--- src/rtl/axi_reg_arbiter_pkg.sv ---
// rtl/axi_reg_arbiter_pkg.sv - shared types and constants for the AXI register arbiter
package axi_reg_pkg;

  localparam int AXI_ID_W   = 4;
  localparam int AXI_DATA_W = 32;
  localparam int STRB_W     = 4;

  localparam logic [1:0] RESP_OKAY   = 2'b00;
  localparam logic [1:0] RESP_SLVERR = 2'b10;

  typedef enum logic [2:0] {
    ST_IDLE,
    ST_WR_REQ,
    ST_WR_RESP,
    ST_RD_REQ,
    ST_RD_DATA,
    ST_ERR_RSP
  } arb_state_t;

endpackage

--- src/rtl/axi_reg_arbiter_if.sv ---
// rtl/axi_reg_arbiter_if.sv - single-beat AXI bus between arbiter (master) and register bank (slave)
interface axi_reg_arbiter_if #(
  parameter int ADDR_W = 32
);
  import axi_reg_pkg::*;

  logic [AXI_ID_W-1:0]   awid;
  logic [ADDR_W-1:0]     awaddr;
  logic                  awvalid;
  logic                  awready;
  logic [AXI_ID_W-1:0]   wid;
  logic [AXI_DATA_W-1:0] wdata;
  logic [STRB_W-1:0]     wstrb;
  logic                  wlast;
  logic                  wvalid;
  logic                  wready;
  logic [AXI_ID_W-1:0]   bid;
  logic [1:0]            bresp;
  logic                  bvalid;
  logic                  bready;
  logic [AXI_ID_W-1:0]   arid;
  logic [ADDR_W-1:0]     araddr;
  logic                  arvalid;
  logic                  arready;
  logic [AXI_ID_W-1:0]   rid;
  logic [AXI_DATA_W-1:0] rdata;
  logic                  rvalid;
  logic                  rready;

  modport master (
    output awid, awaddr, awvalid, input awready,
    output wid, wdata, wstrb, wlast, wvalid, input wready,
    input bid, bresp, bvalid, output bready,
    output arid, araddr, arvalid, input arready,
    input rid, rdata, rvalid, output rready
  );

  modport slave (
    input awid, awaddr, awvalid, output awready,
    input wid, wdata, wstrb, wlast, wvalid, output wready,
    output bid, bresp, bvalid, input bready,
    input arid, araddr, arvalid, output arready,
    output rid, rdata, rvalid, input rready
  );

endinterface

--- src/rtl/axi_reg_arbiter_rr_arbiter.sv ---
// rtl/axi_reg_arbiter_rr_arbiter.sv - combinational round-robin pick starting after the last winner
module rr_arbiter #(
  parameter int N_REQ = 2,
  parameter int IDX_W = 1
) (
  input  logic [N_REQ-1:0] i_req,
  input  logic [IDX_W-1:0] i_ptr,
  input  logic             i_enable,
  output logic [N_REQ-1:0] o_grant,
  output logic [IDX_W-1:0] o_idx
);

  logic w_found;

  function automatic logic [IDX_W-1:0] wrap_idx(input int v);
    return IDX_W'(v % N_REQ);
  endfunction

  // scan ptr+1, ptr+2, ... wrapping; the last granted index gets lowest priority
  always_comb begin
    o_grant = '0;
    o_idx   = '0;
    w_found = 1'b0;
    for (int k = 1; k <= N_REQ; k++) begin
      if (i_enable && !w_found && i_req[wrap_idx(int'(i_ptr) + k)]) begin
        w_found                           = 1'b1;
        o_grant[wrap_idx(int'(i_ptr) + k)] = 1'b1;
        o_idx                             = wrap_idx(int'(i_ptr) + k);
      end
    end
  end

endmodule

--- src/rtl/axi_reg_arbiter.sv ---
// rtl/axi_reg_arbiter.sv - round-robin sharing of one AXI register slave among local requesters
module axi_reg_arbiter
  import axi_reg_pkg::*;
#(
  parameter int N_REQ     = 2,
  parameter int REG_COUNT = 8,
  parameter int ADDR_W    = 32
) (
  input  logic                    clk,
  input  logic                    areset,
  input  logic [N_REQ-1:0]        req_valid_i,
  output logic [N_REQ-1:0]        req_ready_o,
  input  logic [N_REQ-1:0]        req_we_i,
  input  logic [N_REQ*ADDR_W-1:0] req_addr_i,
  input  logic [N_REQ*32-1:0]     req_wdata_i,
  input  logic [N_REQ*4-1:0]      req_wstrb_i,
  output logic [N_REQ-1:0]        rsp_valid_o,
  output logic [31:0]             rsp_rdata_o,
  output logic                    rsp_err_o,
  axi_reg_arbiter_if.master       m_axi
);

  localparam int IDX_W = (N_REQ > 1) ? $clog2(N_REQ) : 1;

  arb_state_t          r_state;
  arb_state_t          w_next;
  logic [IDX_W-1:0]    r_ptr;
  logic [IDX_W-1:0]    r_gnt;
  logic [ADDR_W-1:0]   r_addr;
  logic [31:0]         r_wdata;
  logic [3:0]          r_wstrb;
  logic                r_awvalid;
  logic                r_wvalid;
  logic                r_arvalid;
  logic [N_REQ-1:0]    r_rsp_valid;
  logic                r_rsp_err;
  logic [31:0]         r_rsp_rdata;

  logic [N_REQ-1:0]    w_grant;
  logic [IDX_W-1:0]    w_idx;
  logic                w_capture;
  logic [ADDR_W-1:0]   w_cmd_addr;
  logic                w_cmd_we;
  logic                w_cmd_bad;
  logic                w_aw_done;
  logic                w_w_done;
  logic                w_b_fire;
  logic                w_r_fire;
  logic [AXI_ID_W-1:0] w_id;

  rr_arbiter #(
    .N_REQ (N_REQ),
    .IDX_W (IDX_W)
  ) u_rr (
    .i_req    (req_valid_i),
    .i_ptr    (r_ptr),
    .i_enable ((r_state == ST_IDLE) && !areset),
    .o_grant  (w_grant),
    .o_idx    (w_idx)
  );

  assign w_capture  = (r_state == ST_IDLE) && (w_grant != '0);
  assign w_cmd_addr = req_addr_i[int'(w_idx)*ADDR_W +: ADDR_W];
  assign w_cmd_we   = req_we_i[w_idx];
  assign w_cmd_bad  = (w_cmd_addr >= ADDR_W'(REG_COUNT));
  assign w_aw_done  = !r_awvalid || m_axi.awready;
  assign w_w_done   = !r_wvalid || m_axi.wready;
  assign w_b_fire   = (r_state == ST_WR_RESP) && m_axi.bvalid;
  assign w_r_fire   = (r_state == ST_RD_DATA) && m_axi.rvalid;
  assign w_id       = AXI_ID_W'(r_gnt);

  assign m_axi.awid    = w_id;
  assign m_axi.awaddr  = r_addr;
  assign m_axi.awvalid = r_awvalid;
  assign m_axi.wid     = w_id;
  assign m_axi.wdata   = r_wdata;
  assign m_axi.wstrb   = r_wstrb;
  assign m_axi.wlast   = 1'b1;
  assign m_axi.wvalid  = r_wvalid;
  assign m_axi.arid    = w_id;
  assign m_axi.araddr  = r_addr;
  assign m_axi.arvalid = r_arvalid;
  assign rsp_valid_o   = r_rsp_valid;
  assign rsp_rdata_o   = r_rsp_rdata;
  assign rsp_err_o     = r_rsp_err;

  // state register
  always_ff @(posedge clk) begin
    if (areset) r_state <= ST_IDLE;
    else        r_state <= w_next;
  end

  // next state plus the combinational handshakes (grant, bready, rready)
  always_comb begin
    w_next       = r_state;
    req_ready_o  = '0;
    m_axi.bready = 1'b0;
    m_axi.rready = 1'b0;
    case (r_state)
      ST_IDLE: begin
        req_ready_o = w_grant;
        if (w_capture) begin
          if (w_cmd_bad)     w_next = ST_ERR_RSP;
          else if (w_cmd_we) w_next = ST_WR_REQ;
          else               w_next = ST_RD_REQ;
        end
      end
      ST_WR_REQ:  if (w_aw_done && w_w_done) w_next = ST_WR_RESP;
      ST_WR_RESP: begin
        m_axi.bready = 1'b1;
        if (m_axi.bvalid) w_next = ST_IDLE;
      end
      ST_RD_REQ:  if (m_axi.arready) w_next = ST_RD_DATA;
      ST_RD_DATA: begin
        m_axi.rready = 1'b1;
        if (m_axi.rvalid) w_next = ST_IDLE;
      end
      ST_ERR_RSP: w_next = ST_IDLE;
      default:    w_next = ST_IDLE;
    endcase
  end

  // command capture, independent AW/W valid retirement and the one-cycle response pulse
  always_ff @(posedge clk) begin
    if (areset) begin
      r_ptr       <= '0;
      r_gnt       <= '0;
      r_addr      <= '0;
      r_wdata     <= '0;
      r_wstrb     <= '0;
      r_awvalid   <= 1'b0;
      r_wvalid    <= 1'b0;
      r_arvalid   <= 1'b0;
      r_rsp_valid <= '0;
      r_rsp_err   <= 1'b0;
      r_rsp_rdata <= '0;
    end else begin
      r_rsp_valid <= '0;
      r_rsp_err   <= 1'b0;
      if (w_capture) begin
        r_ptr     <= w_idx;
        r_gnt     <= w_idx;
        r_addr    <= w_cmd_addr;
        r_wdata   <= req_wdata_i[int'(w_idx)*32 +: 32];
        r_wstrb   <= req_wstrb_i[int'(w_idx)*4 +: 4];
        r_awvalid <= w_cmd_we && !w_cmd_bad;
        r_wvalid  <= w_cmd_we && !w_cmd_bad;
        r_arvalid <= !w_cmd_we && !w_cmd_bad;
        if (w_cmd_bad) begin
          r_rsp_valid <= w_grant;
          r_rsp_err   <= 1'b1;
        end
      end
      if (r_awvalid && m_axi.awready) r_awvalid <= 1'b0;
      if (r_wvalid && m_axi.wready)   r_wvalid  <= 1'b0;
      if (r_arvalid && m_axi.arready) r_arvalid <= 1'b0;
      if (w_b_fire) begin
        r_rsp_valid <= N_REQ'(1) << r_gnt;
        r_rsp_err   <= (m_axi.bresp != RESP_OKAY) || (m_axi.bid != w_id);
      end
      if (w_r_fire) begin
        r_rsp_valid <= N_REQ'(1) << r_gnt;
        r_rsp_err   <= (m_axi.rid != w_id);
        r_rsp_rdata <= m_axi.rdata;
      end
    end
  end

endmodule

--- src/flat_wrapper.sv ---
// flat-port wrapper written by rule: the top's interface ports become plain ports
module axi_reg_arbiter_flat import axi_reg_pkg::*;
#(
  parameter int N_REQ     = 2,
  parameter int REG_COUNT = 8,
  parameter int ADDR_W    = 32
)
  (clk, areset, req_valid_i, req_ready_o, req_we_i, req_addr_i, req_wdata_i, req_wstrb_i, rsp_valid_o, rsp_rdata_o, rsp_err_o, m_axi_awid, m_axi_awaddr, m_axi_awvalid, m_axi_awready, m_axi_wid, m_axi_wdata, m_axi_wstrb, m_axi_wlast, m_axi_wvalid, m_axi_wready, m_axi_bid, m_axi_bresp, m_axi_bvalid, m_axi_bready, m_axi_arid, m_axi_araddr, m_axi_arvalid, m_axi_arready, m_axi_rid, m_axi_rdata, m_axi_rvalid, m_axi_rready);
  axi_reg_arbiter_if #(.ADDR_W(ADDR_W)) m_axi_i ();
  input  logic clk;
  input  logic areset;
  input  logic [N_REQ-1:0] req_valid_i;
  output logic [N_REQ-1:0] req_ready_o;
  input  logic [N_REQ-1:0] req_we_i;
  input  logic [N_REQ*ADDR_W-1:0] req_addr_i;
  input  logic [N_REQ*32-1:0] req_wdata_i;
  input  logic [N_REQ*4-1:0] req_wstrb_i;
  output logic [N_REQ-1:0] rsp_valid_o;
  output logic [31:0] rsp_rdata_o;
  output logic rsp_err_o;
  output wire logic [$bits(m_axi_i.awid)-1:0] m_axi_awid;
  output wire logic [$bits(m_axi_i.awaddr)-1:0] m_axi_awaddr;
  output wire logic [$bits(m_axi_i.awvalid)-1:0] m_axi_awvalid;
  input wire logic [$bits(m_axi_i.awready)-1:0] m_axi_awready;
  output wire logic [$bits(m_axi_i.wid)-1:0] m_axi_wid;
  output wire logic [$bits(m_axi_i.wdata)-1:0] m_axi_wdata;
  output wire logic [$bits(m_axi_i.wstrb)-1:0] m_axi_wstrb;
  output wire logic [$bits(m_axi_i.wlast)-1:0] m_axi_wlast;
  output wire logic [$bits(m_axi_i.wvalid)-1:0] m_axi_wvalid;
  input wire logic [$bits(m_axi_i.wready)-1:0] m_axi_wready;
  input wire logic [$bits(m_axi_i.bid)-1:0] m_axi_bid;
  input wire logic [$bits(m_axi_i.bresp)-1:0] m_axi_bresp;
  input wire logic [$bits(m_axi_i.bvalid)-1:0] m_axi_bvalid;
  output wire logic [$bits(m_axi_i.bready)-1:0] m_axi_bready;
  output wire logic [$bits(m_axi_i.arid)-1:0] m_axi_arid;
  output wire logic [$bits(m_axi_i.araddr)-1:0] m_axi_araddr;
  output wire logic [$bits(m_axi_i.arvalid)-1:0] m_axi_arvalid;
  input wire logic [$bits(m_axi_i.arready)-1:0] m_axi_arready;
  input wire logic [$bits(m_axi_i.rid)-1:0] m_axi_rid;
  input wire logic [$bits(m_axi_i.rdata)-1:0] m_axi_rdata;
  input wire logic [$bits(m_axi_i.rvalid)-1:0] m_axi_rvalid;
  output wire logic [$bits(m_axi_i.rready)-1:0] m_axi_rready;
  assign m_axi_awid = m_axi_i.awid;
  assign m_axi_awaddr = m_axi_i.awaddr;
  assign m_axi_awvalid = m_axi_i.awvalid;
  assign m_axi_i.awready = m_axi_awready;
  assign m_axi_wid = m_axi_i.wid;
  assign m_axi_wdata = m_axi_i.wdata;
  assign m_axi_wstrb = m_axi_i.wstrb;
  assign m_axi_wlast = m_axi_i.wlast;
  assign m_axi_wvalid = m_axi_i.wvalid;
  assign m_axi_i.wready = m_axi_wready;
  assign m_axi_i.bid = m_axi_bid;
  assign m_axi_i.bresp = m_axi_bresp;
  assign m_axi_i.bvalid = m_axi_bvalid;
  assign m_axi_bready = m_axi_i.bready;
  assign m_axi_arid = m_axi_i.arid;
  assign m_axi_araddr = m_axi_i.araddr;
  assign m_axi_arvalid = m_axi_i.arvalid;
  assign m_axi_i.arready = m_axi_arready;
  assign m_axi_i.rid = m_axi_rid;
  assign m_axi_i.rdata = m_axi_rdata;
  assign m_axi_i.rvalid = m_axi_rvalid;
  assign m_axi_rready = m_axi_i.rready;
  axi_reg_arbiter #(.N_REQ(N_REQ), .REG_COUNT(REG_COUNT), .ADDR_W(ADDR_W)) u_core (.clk(clk), .areset(areset), .req_valid_i(req_valid_i), .req_ready_o(req_ready_o), .req_we_i(req_we_i), .req_addr_i(req_addr_i), .req_wdata_i(req_wdata_i), .req_wstrb_i(req_wstrb_i), .rsp_valid_o(rsp_valid_o), .rsp_rdata_o(rsp_rdata_o), .rsp_err_o(rsp_err_o), .m_axi(m_axi_i));
endmodule
--- config.mk ---
export PLATFORM = ihp-sg13g2
export DESIGN_NAME = axi_reg_arbiter_flat
export DESIGN_NICKNAME = d
export VERILOG_FILES = /design/src/rtl/axi_reg_arbiter_pkg.sv /design/src/rtl/axi_reg_arbiter_if.sv /design/src/rtl/axi_reg_arbiter_rr_arbiter.sv /design/src/rtl/axi_reg_arbiter.sv /design/src/flat_wrapper.sv
export SDC_FILE = /design/constraint.sdc
export NUM_CORES = 1
export LEC_CHECK = 0
export BUFFER_PORTS_ARGS = -buffer_cell sg13g2_buf_2
export CAP_MARGIN = 0
export CELL_PAD_IN_SITES_DETAIL_PLACEMENT = 0
export CELL_PAD_IN_SITES_GLOBAL_PLACEMENT = 1
export CORE_MARGIN = 25
export CORE_UTILIZATION = 36
export DETAILED_ROUTE_END_ITERATION = 10
export GPL_ROUTABILITY_DRIVEN = 0
export PLACE_DENSITY = 0.84
export SYNTH_ARGS = -nofsm -noshare
export SYNTH_HDL_FRONTEND = slang
export SYNTH_SLANG_ARGS = --single-unit
--- constraint.sdc ---
create_clock -name clk -period 1.3 [get_ports clk]
set_input_delay 0.26 -clock clk [delete_from_list [all_inputs] [get_ports clk]]
set_output_delay 0.26 -clock clk [all_outputs]
set_load 0.02 [all_outputs]
* Word-level counts from Yosys, hierarchy flattened
Cells that the tools add are included.
** Cells by class
- $add $sub $neg :: 2
- Bitwise logic cells :: 1
- Shift-type cells :: 4
- Multiply operators :: 0
- Eq/ne operators :: 11
- $lt $le $gt $ge :: 6
- Divide/modulo/power cells :: 0
- Reductions and logical operators :: 31
- Muxes and demuxes :: 34
** Operators with widths (count)
- 64-bit by 7-bit indexed part select with 32-bit output :: 2
- 32-bit by 4-bit greater-or-equal comparator with 1-bit output (second input constant) :: 1
- 3-bit two-way mux :: 6
- 1-bit two-way mux :: 17
- 2-bit two-way mux :: 8
- 1-bit logical AND :: 15
- 3-bit one-hot mux with 5 select lines :: 1
- 4-bit by 1-bit != test with 1-bit output :: 2
- 8-bit by 4-bit indexed part select with 4-bit output :: 1
- 3-bit by 2-bit == test with 1-bit output (second input constant) :: 2
- 1-bit logical NOT :: 6
- 1-bit by 2-bit less-than comparator with 1-bit output (second input constant) :: 3
- 2-bit != test (second input constant) :: 3
- 2-bit OR reduction :: 3
- 5-bit AND reduction :: 1
- 2-bit by 1-bit != test with 1-bit output (second input constant) :: 2
- 2-bit nonzero test :: 2
- 3-bit by 1-bit == test with 1-bit output (second input constant) :: 1
- 3-bit == test (second input constant) :: 1
- 3-bit logical NOT :: 1
- 1-bit logical OR :: 3
- 1-bit adder (second input constant) :: 2
- 1-bit demux with 1-bit select :: 2
- 1-bit greater-or-equal comparator (second input constant) :: 2
- other kinds (2) :: 2
** Word-level totals
- Memories :: 0
- Input bits :: 189
- Memory bits (writable) :: 0
- Register bits after elaboration :: 110
- Bits in latches :: 0
- Bits in read-only memories :: 0
- Word-level logic and storage cells :: 100
- Output and inout port bits :: 155

* Logic depth before layout (Yosys ltp)
Gate-level depths: netlist of run 1.
- Depth in word-level cells :: 15
- Gate-level depth with buffers :: 9
- Gate-level depth less buffers :: 7

* Cells and area by module
A second synthesis of run 1 with hierarchy kept.
** Second synthesis, totals
- Cell total of the unflattened synthesis :: 692
- Area total of the unflattened synthesis :: 11142.1 sq um
** Modules (own cells, without submodules)
- axi_reg_arbiter :: area each 11078.6 sq um, cells an instance 686, instances 1, sequential area each 5388.8 sq um
- rr_arbiter :: area each 63.5 sq um, cells an instance 6, instances 1, sequential area each 0.0 sq um

* Worst setup path after synthesis of run 1
OpenSTA, ideal clock, no wires.
- Kind :: flip-flop to flip-flop
- Start point :: register u_core.r_state[0]
- End point :: register u_core.r_rsp_rdata[1] (netlist: u_core.rsp_rdata_o[1])
- Arrival time :: 1059 ps
- Library setup time :: 126 ps
- Cell stages (with the launch flop) :: 8
- Path slack :: 115 ps
- Buffers on the path :: 3
- Clock period less this slack :: 1185 ps
- Required time :: 1174 ps
- Path through :: dfrbpq_1 > buf_8 > nor3_1 > and2_1 > buf_4 > buf_4 > nand2_1 > a21oi_1
** On the way
- Longest elaborated chain between the ends :: 2
** RTL lines
- from (decl) :: line axi_reg_arbiter.sv:25 : arb_state_t r_state;
- from (signal assigned) :: line axi_reg_arbiter.sv:90 : else r_state <= w_next;
- 3-bit == test :: line axi_reg_arbiter.sv:69 : assign w_r_fire = (r_state == ST_RD_DATA) && m_axi.rvalid;
- 1-bit logical AND :: line axi_reg_arbiter.sv:69
- to (signal assigned) :: line axi_reg_arbiter.sv:164 : r_rsp_rdata <= m_axi.rdata;
- to (decl) :: line axi_reg_arbiter.sv:37 : logic [31:0] r_rsp_rdata;
Every way passes these cells.
A chain may end at the register's enable or synchronous reset.

* Final worst setup path of run 1
- Start point :: register u_core.r_state[2]
- End point :: output port req_ready_o[1]
** On the way
- Longest elaborated chain between the ends :: 9
- Elaborated cells on any way between the ends :: 11
- Classes of those cells :: mux (4); bitwise (1); reduce/logical (6)
** RTL lines
- 3-bit logical NOT * :: line axi_reg_arbiter.sv:57, axi_reg_arbiter.sv:99
- 1-bit logical AND :: line axi_reg_arbiter.sv:57 : .i_enable ((r_state == ST_IDLE) && !areset),
- 1-bit logical AND :: line axi_reg_arbiter_rr_arbiter.sv:25 : if (i_enable && !w_found && i_req[wrap_idx(int'(i_ptr) + k)]) begin
- 1-bit two-way mux :: line axi_reg_arbiter_rr_arbiter.sv:25
- 1-bit logical NOT :: line axi_reg_arbiter_rr_arbiter.sv:25
- 1-bit logical AND (2 in a row) :: line axi_reg_arbiter_rr_arbiter.sv:25
- 2-bit two-way mux :: line axi_reg_arbiter_rr_arbiter.sv:25
- 2-bit two-way mux * :: line axi_reg_arbiter.sv:99 : case (r_state)
- to (decl) :: line flat_wrapper.sv:13 : output logic [N_REQ-1:0] req_ready_o;
Every way passes the cells marked *; elsewhere a longest branch is shown, timed or not.

==> results of run 1 <==
==> worst max-delay path, stage by stage, from the launching register on <==
cell and delay (ns):
dfrbpq_2 0.19, nor4_2 0.17, nand3_1 0.16, buf_8 0.12
inv_8 0.03, buf_16 0.06, buf_16 0.06
==> flip-flops by register name, summed over array words and instances (netlist names) <==
| register | count |
|---|---|
| u_core.r_gnt | 1 |
| u_core.r_state | 3 |
| u_core.m_axi.wvalid | 1 |
| u_core.m_axi.awvalid | 1 |
| u_core.rsp_valid_o | 2 |
| u_core.m_axi.wdata | 32 |
| u_core.rsp_err_o | 1 |
| u_core.rsp_rdata_o | 32 |
| u_core.m_axi.wstrb | 4 |
| u_core.m_axi.arvalid | 1 |
| u_core.m_axi.araddr | 32 |
==> cell families after synthesis <==
family | synth area share, %
muxes | 11.4
buffers and inverters | 8.90
AOI/OAI and AO/OA | 4.67
xor gates and xnor gates | 0.269
DFF | 49.9
other | 0.134
and+or+nand+nor | 24.7
==> stage by stage <==
step	util [%]	TNS (ns)	worst slack (ns)	instances
2_1_floorplan	-	0	0.115	780
3_3_place_gp	50.6	-2.26	-0.247	1135
3_5_place_dp	50.6	-3.36	-0.207	1135
4_1_cts	53.7	-1.87	-0.0762	1159
5_1_grt	55.6	-1.53	-0.120	1167
6_report	55.6	-0.0429	-0.0429	1167
==> final timing paths <==
kind,depth (start not counted),slack [ns],end,start
min reg2reg,2,0.30,u_core.rsp_rdata_o[26],u_core.rsp_rdata_o[26]
max reg2reg,9,0.02,u_core.m_axi.araddr[26],u_core.r_state[2]
min,3,0.13,u_core.rsp_rdata_o[14],m_axi_rdata[14]
max,6,-0.04,req_ready_o[1],u_core.r_state[2]
==> layout by cell type (no fill, tap or decap), types with 10 or more instances in the layout <==
cell type / n
a21oi_1: 36
buf_1: 72
nor4_1: 13
mux2_1: 68
nor2_2: 30
buf_2: 357
o21ai_1: 10
buf_8: 19
nor3_1: 69
dfrbpq_1: 108
tiehi: 111
nor2_1: 116
nand2_1: 70
buf_16: 25
==> per-layer routing <==
metal | GRT usage [%] | vias to the layer above | part of all wire (%)
Metal1 | - | 3154 | -
Metal2 | 20.4 | 2594 | 51
Metal3 | 15.8 | 50 | 48
Metal4 | 0 | 2 | 0.59
Metal5 | 0 | - | 0.20
==> power by group <==
group / switching, mW / internal, mW
clock: 0.977 / 1.85
combinational: 1.07 / 0.999
sequential: 0.143 / 5.03
==> cell usage after synthesis (all sizes together) <==
cell / instances / area, um^2
mux2: 68 / 1230
nand3: 2 / 18.1
or4: 1 / 14.5
nand3b: 1 / 12.7
inv: 6 / 38.1
dfrbpq: 110 / 5390
nand4: 4 / 43.5
buf: 91 / 924
nand2b: 4 / 36.3
a221oi: 1 / 14.5
a21oi: 38 / 350
nor2b: 4 / 36.3
a21o: 3 / 38.1
nor2: 146 / 1060
and2: 2 / 18.1
tielo: 1 / 7.26
nand2: 74 / 544
nor4: 15 / 174
tiehi: 1 / 7.26
or2: 2 / 18.1
xnor2: 1 / 14.5
a22oi: 1 / 10.8
nor3: 74 / 679
and3: 1 / 12.7
o21ai: 10 / 90.7
xor2: 1 / 14.5
==> timing repair <==
action                     in CTS  in global routing
gates resized for setup        15                 80
setup endpoints to repair       4                 96
hold buffers                    0                  0
pin swaps                       3                  5
setup buffers                   6                  8
==> area by class of cell <==
class	count	area, um^2	share of cell area [%]
inverter	6	45.4	0.278
tie	120	871	5.34
sequential	110	5390	33.1
clock buffer	17	749	4.60
timing repair buffer	459	4640	28.4
clock inverter	2	10.9	0.0668
multi-input combinational	453	4600	28.2
==> reports/metrics.cfg, run 1 <==
[synth]
yosysSeqAreaShare_pct = 49.9
synth.distinct_cells = 34
synth_area_mm2 = 0.0108
ys_ff_latch = 110
postSynthAreaPerCell_um2 = 16.3
synth_cells = 662
yosys_warnings = 1

[setup_path]
critical_path_class = reg2out
critPathRequiredTime_ns = 1.04
start_kind = register
worstPathMaxFanout = 3
critPathCaptureType = primary output
cp.arrival_ns = 1.08

[final_layout]
synthToLayoutAreaGrowth_pct = 51.0
drive_gt1_share_pct = 38.7
fillers = 1702
final_cell_area_mm2 = 0.0163
diodes = 0
layout.nets = 1356

[detailed_routing]
wl_metal2_um = 17700
vias = 5800
firstDrtPassIters = 4
routed_wl_um = 34700
wire_per_inst_um = 29.7
route.detailed.drc = 0
metal4WireLength_um = 206
wl_metal3_um = 16700
antenna_left = 0
via_per_inst = 4.97
drtIter0Drc = 236

[floorplan]
dieArea_mm2 = 0.0498
initial_core_util_pct = 36.8
die_h_um = 223
ios = 344
taps = 0
rows = 45
die_w_um = 223
core_region_area_mm2 = 0.0293

[timing]
rsz0062_at_grt = yes
layout_min_cycle_time_ns = 1.34
finalClockSkew_ns = 0.00452
finalSetupViolCount = 1
setup_ws_ns = -0.0429
slew_headroom_pct = 87.0
maxSlewViolCount = 0
hold_ws_ns = 0.129
fmax_mhz = 745
worst_slew_pin_slew_ns = 0.325
post-route-period-util_pct = 103
hold_viol_final = 0
drv_fanout = 1

[power_and_ir_drop]
leakage_nw = 921
totalPowerFinal_mw = 10.1
power_density_mw_per_mm2 = 618
vdd_drop_max_v = 0.0580

[cts]
clk_latency_ns = 0.30
cts_made_buffers = 17
cts_sinks = 110
ctsLongestPathBuffers = 2
path_clk_slew_ns = 0.03
cts_max_level = 4
cts_tree = done
root_buffer = buf_8

[placement]
io_buffers = 333
place_area_mm2 = 0.0148
place_hpwl_um = 29500

[global_route]
grt_util_all_layers_pct = 8.93
grt-ovfl-total = 0
grt_pass1_wl_um = 49200
grt_max_degree = 17
grt_pass1_vias = 6359
grt_antenna_before_repair = 0

[hold_path]
hp-class = in2reg

[job]
cap_violations = 0

[outcome]
status = finished with violations
violations = max-fanout violations, negative setup slack

(Power assumes the default switching activity.)
==> run 2: changes to the inputs <==
--- a/config.mk
+++ b/config.mk
@@ -6,14 +6,12 @@
 export NUM_CORES = 1
 export LEC_CHECK = 0
 export BUFFER_PORTS_ARGS = -buffer_cell sg13g2_buf_2
-export CAP_MARGIN = 0
 export CELL_PAD_IN_SITES_DETAIL_PLACEMENT = 0
 export CELL_PAD_IN_SITES_GLOBAL_PLACEMENT = 1
 export CORE_MARGIN = 25
 export CORE_UTILIZATION = 36
 export DETAILED_ROUTE_END_ITERATION = 10
-export GPL_ROUTABILITY_DRIVEN = 0
-export PLACE_DENSITY = 0.84
+export PLACE_DENSITY = 0.87
 export SYNTH_ARGS = -nofsm -noshare
 export SYNTH_HDL_FRONTEND = slang
 export SYNTH_SLANG_ARGS = --single-unit
==> run 2 against run 1 <==
  * The run still ends with max-fanout violations, negative setup slack unresolved
  * Core utilization decreased by 0.28 points
  * Non-clock buffer count decreased by 3
  * Combinational power about the same
  * Routed wire length decreased by 1.8%
  * Fmax decreased by 1.3%
  * Hold slack about the same
  * Via count decreased by 0.71%
  * Flip-flop and latch count unchanged
  * Critical path type is now reg2reg
  * Largest power group unchanged
==> reports/metrics.cfg, run 2 (synthesized netlist as in run 1, its figures left out) <==
[setup_path]
cp.arrival_ns = 1.54  ; +0.46 ns
worstPathMaxFanout = 7  ; +4
critPathCaptureType = register
critPathRequiredTime_ns = 1.48  ; +0.44 ns
critical_path_class = reg2reg
start_kind = register
rrSetupSlack_ns = -0.06  ; -0.08 ns

[detailed_routing]
via_per_inst = 4.95  ; -0.45%
wire_per_inst_um = 29.3  ; -1.5%
vias = 5759  ; -0.71%
metal4WireLength_um = 368  ; +79%
antenna_left = 0  ; unchanged
drtIter0Drc = 251  ; +6.4%
firstDrtPassIters = 4  ; unchanged
routed_wl_um = 34100  ; -1.8%
wl_metal3_um = 16900  ; +1.0%
wl_metal2_um = 16800  ; -5.0%
route.detailed.drc = 0  ; unchanged

[placement]
gp_congestion = 0.627
dp_cells = 1133  ; -0.18%
io_buffers = 333  ; unchanged
place_hpwl_um = 29200  ; -1.1%
place_area_mm2 = 0.0150  ; +0.94%

[final_layout]
fillers = 1675  ; -1.6%
drive_gt1_share_pct = 36.8  ; -2.0 points
layout.nets = 1353  ; -0.22%
fin_cells = 1164  ; -0.26%
regArea_mm2 = 0.00539  ; about the same
diodes = 0  ; unchanged
multi_input_area_mm2 = 0.00448  ; -2.5%
synthToLayoutAreaGrowth_pct = 50.2
final_cell_area_mm2 = 0.0162  ; -0.50%
most-common-layout-cells = buf_2 (356), nor2_1 (141), tiehi (111)
final_common_cell = buf_2

[power_and_ir_drop]
totalPowerFinal_mw = 10.0  ; -0.29%
leakage_nw = 927  ; +0.68%
power_density_mw_per_mm2 = 619  ; +0.21%
vdd_drop_max_v = 0.0138  ; -76%

[cts]
cts_tree = done
cts_made_buffers = 17  ; unchanged
clk_latency_ns = 0.30  ; about the same
root_buffer = buf_8
cts_sinks = 110  ; unchanged
cts_max_level = 4  ; unchanged
path_clk_slew_ns = 0.03  ; about the same
ctsLongestPathBuffers = 2  ; unchanged

[timing]
rsz0062_at_grt = yes
setup_ws_ns = -0.0605  ; -0.0176 ns
maxSlewViolCount = 0  ; unchanged
slew_headroom_pct = 87.9  ; +0.91 points
finalClockSkew_ns = 0.00545  ; +0.000927 ns
hold_viol_final = 0  ; unchanged
worst_slew_pin_slew_ns = 0.302  ; -0.0227 ns
finalSetupViolCount = 32  ; +31
fmax_mhz = 735  ; -1.3%
post-route-period-util_pct = 105  ; +1.4 points
layout_min_cycle_time_ns = 1.36  ; +0.0176 ns
drv_fanout = 1  ; unchanged
hold_ws_ns = 0.129  ; -0.000208 ns

[floorplan]
ios = 344  ; unchanged
dieArea_mm2 = 0.0498  ; unchanged
taps = 0  ; unchanged
die_h_um = 223  ; unchanged
initial_core_util_pct = 36.8  ; unchanged
core_region_area_mm2 = 0.0293  ; unchanged
die_w_um = 223  ; unchanged
rows = 45  ; unchanged

[global_route]
grt_antenna_before_repair = 0  ; unchanged
grt_max_degree = 17  ; unchanged
grt_util_all_layers_pct = 8.93  ; about the same
grt-ovfl-total = 0  ; unchanged
grt_pass1_vias = 6326  ; -0.52%
grt_pass1_wl_um = 49200  ; unchanged

[hold_path]
hp-class = in2reg

[outcome]
violations = max-fanout violations, negative setup slack
status = finished with violations

[job]
cap_violations = 0  ; unchanged

-- run 2: cell types whose count changed in the layout (fill, tap and decap cells not counted), sizes merged --
cell,previous run,this run
buf,476,473
-- run 2: path summary, 6_finish.rpt --
path,start,end,cells after the start
hold / removal,m_axi_rdata[27],u_core.rsp_rdata_o[27],3
hold reg to reg,u_core.rsp_rdata_o[25],u_core.rsp_rdata_o[25],2
setup reg to reg,u_core.r_state[2],u_core.m_axi.wdata[17],9
setup / recovery,u_core.r_state[2],u_core.m_axi.wdata[17],9
-- run 2: area by class of cell --
type                    instances  area share (%)
tie cells                     120            5.37
flip-flops and latches        110            33.3
inverters                       6           0.280
clock buffers                  17            4.62
multi-input cells             453            27.6
repair buffers                456            28.8
clock inverters                 2          0.0671
-- run 2: critical path, stage by stage, from the launching register on --
cell      delay (ns)
dfrbpq_2        0.18
nor4_2          0.17
and3_1          0.17
buf_8           0.08
buf_4           0.13
buf_8           0.10
buf_1           0.09
mux2_1          0.18
nor2_1          0.08
nor3_1          0.05
-- run 2: stage by stage --
stage	setup WS (ns)	TNS, ns	util, %
after floorplan	0.115	0	-
after global placement	-0.245	-1.59	51.0
after detailed placement	-0.226	-2.32	51.1
after CTS	-0.0898	-2.09	54.3
after global routing	-0.165	-5.38	55.3
final	-0.0605	-0.516	55.3
-- run 2: where the power goes --
group | internal (mW) | switching (mW)
Sequential | 5.03 | 0.138
Clock | 1.85 | 0.985
Combinational | 0.997 | 1.04
-- run 2: repair_timing --
item,4_1_cts,5_1_grt
setup buffers,8,4
endpoints found under the hold margin,0,0
hold buffers,0,0
gates resized for setup,16,37
setup endpoints to repair,10,76
pin swaps,4,9
-- run 2: metal layers --
layer / vias to the layer above / part of all wire (%) / track usage [%]
Metal5: - / 0 / 0
Metal4: 0 / 1.1 / 0.155
Metal3: 39 / 49 / 15.9
Metal2: 2578 / 49 / 20.0
Metal1: 3142 / - / -
==> run 3: changes to the inputs <==
--- a/config.mk
+++ b/config.mk
@@ -5,13 +5,14 @@
 export SDC_FILE = /design/constraint.sdc
 export NUM_CORES = 1
 export LEC_CHECK = 0
-export BUFFER_PORTS_ARGS = -buffer_cell sg13g2_buf_2
+export BUFFER_PORTS_ARGS = -buffer_cell sg13g2_buf_1
 export CELL_PAD_IN_SITES_DETAIL_PLACEMENT = 0
 export CELL_PAD_IN_SITES_GLOBAL_PLACEMENT = 1
 export CORE_MARGIN = 25
 export CORE_UTILIZATION = 36
 export DETAILED_ROUTE_END_ITERATION = 10
 export PLACE_DENSITY = 0.87
+export REMOVE_ABC_BUFFERS = 1
 export SYNTH_ARGS = -nofsm -noshare
 export SYNTH_HDL_FRONTEND = slang
 export SYNTH_SLANG_ARGS = --single-unit
==> run 3 against run 2 <==
  * The flow still finishes with violations (max-fanout violations, negative setup slack)
  * Highest routed layer unchanged
  * Largest power group unchanged
  * Flip-flop and latch count did not move
  * Sequential share of layout area rose by 1.5 points
  * Clock power barely moved
  * Via count rose by 1.1%
  * Routed wire length fell by 1.8%
==> reports/metrics.cfg, run 3 (synthesized netlist as in run 1, its figures left out) <==
[floorplan]
die_h_um = 223  ; unchanged
initial_core_util_pct = 36.8  ; unchanged
dieArea_mm2 = 0.0498  ; unchanged
ios = 344  ; unchanged
core_region_area_mm2 = 0.0293  ; unchanged
rows = 45  ; unchanged
taps = 0  ; unchanged
die_w_um = 223  ; unchanged

[setup_path]
critPathRequiredTime_ns = 1.04  ; -0.44 ns
critical_path_class = reg2out
cp.arrival_ns = 1.09  ; -0.45 ns
start_kind = register
critPathCaptureType = primary output
startpoint = u_core.r_state[0]
worstPathMaxFanout = 3  ; -4
reg2reg_from = u_core.r_state[0]

[timing]
hold_viol_final = 0  ; unchanged
slew_headroom_pct = 91.4  ; +3.5 points
layout_min_cycle_time_ns = 1.35  ; -0.00605 ns
hold_ws_ns = 0.127  ; -0.00143 ns
finalSetupViolCount = 3  ; -91%
maxSlewViolCount = 0  ; unchanged
rsz0062_at_grt = yes
setup_ws_ns = -0.0545  ; +0.00605 ns
drv_fanout = 1  ; unchanged
tns_ns = -0.0701  ; +0.446 ns
worst_slew_pin_slew_ns = 0.215  ; -0.0876 ns
finalClockSkew_ns = 0.00266  ; -0.00279 ns
fmax_mhz = 738  ; +0.45%
post-route-period-util_pct = 104  ; -0.47 points

[outcome]
violations = max-fanout violations, negative setup slack
status = finished with violations

[final_layout]
diodes = 0  ; unchanged
final_common_cell = buf_1
drive_gt1_share_pct = 8.73  ; -28 points
layout.nets = 1357  ; +0.30%
most-common-layout-cells = buf_1 (407), nor2_1 (137), tiehi (111)
fin_util_pct = 53.0  ; -2.3 points
fillers = 1733  ; +3.5%
synthToLayoutAreaGrowth_pct = 43.9

[detailed_routing]
wl_metal3_um = 14500  ; -14%
wire_per_inst_um = 28.6  ; -2.2%
route.detailed.drc = 0  ; unchanged
metal4WireLength_um = 557  ; +51%
drtIter0Drc = 284  ; +13%
via_per_inst = 4.99  ; +0.77%
routed_wl_um = 33400  ; -1.8%
antenna_left = 0  ; unchanged
vias = 5823  ; +1.1%
firstDrtPassIters = 4  ; unchanged
wl_metal2_um = 18400  ; +9.2%

[power_and_ir_drop]
internal_power_mw = 7.69  ; -2.4%
power_density_mw_per_mm2 = 633  ; +2.3%
p_seq_share_pct = 52.5  ; +1.0 points
swShare_pct = 21.8  ; +0.24 points
pwr-share-clk_pct = 28.7  ; +0.5 points
switching_power_mw = 2.15  ; -0.95%
vdd_drop_max_v = 0.00770  ; -44%
leakage_nw = 939  ; +1.3%
combinationalPowerShare_pct = 18.8  ; -1.5 points

[global_route]
grt_max_degree = 17  ; unchanged
grt_pass1_vias = 6229  ; -1.5%
grt_pass1_wl_um = 48500  ; -1.4%
grt-ovfl-total = 0  ; unchanged
grt_util_all_layers_pct = 8.73  ; -0.20 points
grt_antenna_before_repair = 0  ; unchanged

[placement]
io_buffers = 333  ; unchanged
gp_congestion = 0.598  ; -4.6%
place_hpwl_um = 28500  ; -2.1%

[cts]
cts_tree = done
root_buffer = buf_8
cts_made_buffers = 17  ; unchanged
path_clk_slew_ns = 0.03  ; about the same
cts_max_level = 4  ; unchanged
clk_latency_ns = 0.30  ; about the same
ctsLongestPathBuffers = 2  ; unchanged
holdBufCountCts = 0  ; unchanged
cts_sinks = 110  ; unchanged

[hold_path]
hp-class = in2reg
holdCritStartpoint = m_axi_rdata[1]

[job]
cap_violations = 0  ; unchanged

[run 3: final cells by class]
cell class	count	area [um^2]	share of cell area (%)
Clock inverter	2	10.9	0.0701
Timing Repair Buffer	460	3910	25.1
Inverter	6	45.4	0.292
Tie cell	120	871	5.61
Multi-Input combinational cell	453	4560	29.4
Clock buffer	17	749	4.82
Sequential cell	110	5390	34.7
[run 3: path summary, 6_finish.rpt]
check                           endpoint  slack [ns]  depth (start not counted)
hold / removal     u_core.rsp_rdata_o[1]        0.13                          3
setup reg to reg       u_core.r_state[1]           0                          9
hold reg to reg   u_core.rsp_rdata_o[19]        0.29                          2
setup / recovery          req_ready_o[1]       -0.05                          6
[run 3: through the flow]
| step | setup WS (ns) | total power [mW] | std cells | cell area (um^2) |
|---|---|---|---|---|
| 6_report | -0.0545 | 9.84 | 1168 | 15500 |
| 5_1_grt | -0.128 | 10.2 | 1168 | 15500 |
| 4_1_cts | -0.0910 | 9.83 | 1161 | 15200 |
| 3_5_place_dp | -0.149 | 6.91 | 1134 | 14200 |
| 3_3_place_gp | -0.125 | 6.89 | 1134 | 14200 |
| 2_1_floorplan | -1.70 | 6.16 | 689 | 10700 |
[run 3: worst max-delay path, stage by stage (launching register included)]
cell and delay [ns]:
dfrbpq_2 0.18, nor4_2 0.15, buf_1 0.11, nand3_1 0.13, buf_8 0.12, inv_8 0.03, buf_16 0.07
[run 3: per-layer routing]
layer	GRT usage [%]	up-vias	part of all wire (%)
Metal5	0	-	0
Metal4	0	0	1.7
Metal2	22.0	2610	55
Metal3	13.8	60	43
Metal1	-	3153	-
[run 3: what timing repair did]
item | 4_1_cts | 5_1_grt
gates resized for setup | 23 | 53
setup buffers | 8 | 7
pin swaps | 3 | 6
endpoints found under the hold margin | 0 | 0
setup endpoints to repair | 7 | 92
[run 3: power by group through the flow]
stage / Combinational [mW] / Sequential (mW) / Clock [mW]
after detailed placement: 1.71 / 5.21 / 0
after global routing: 2.03 / 5.19 / 3.00
after global placement: 1.69 / 5.20 / 0
final: 1.85 / 5.16 / 2.83
after CTS: 1.77 / 5.16 / 2.89
after floorplan: 0.722 / 5.44 / 0
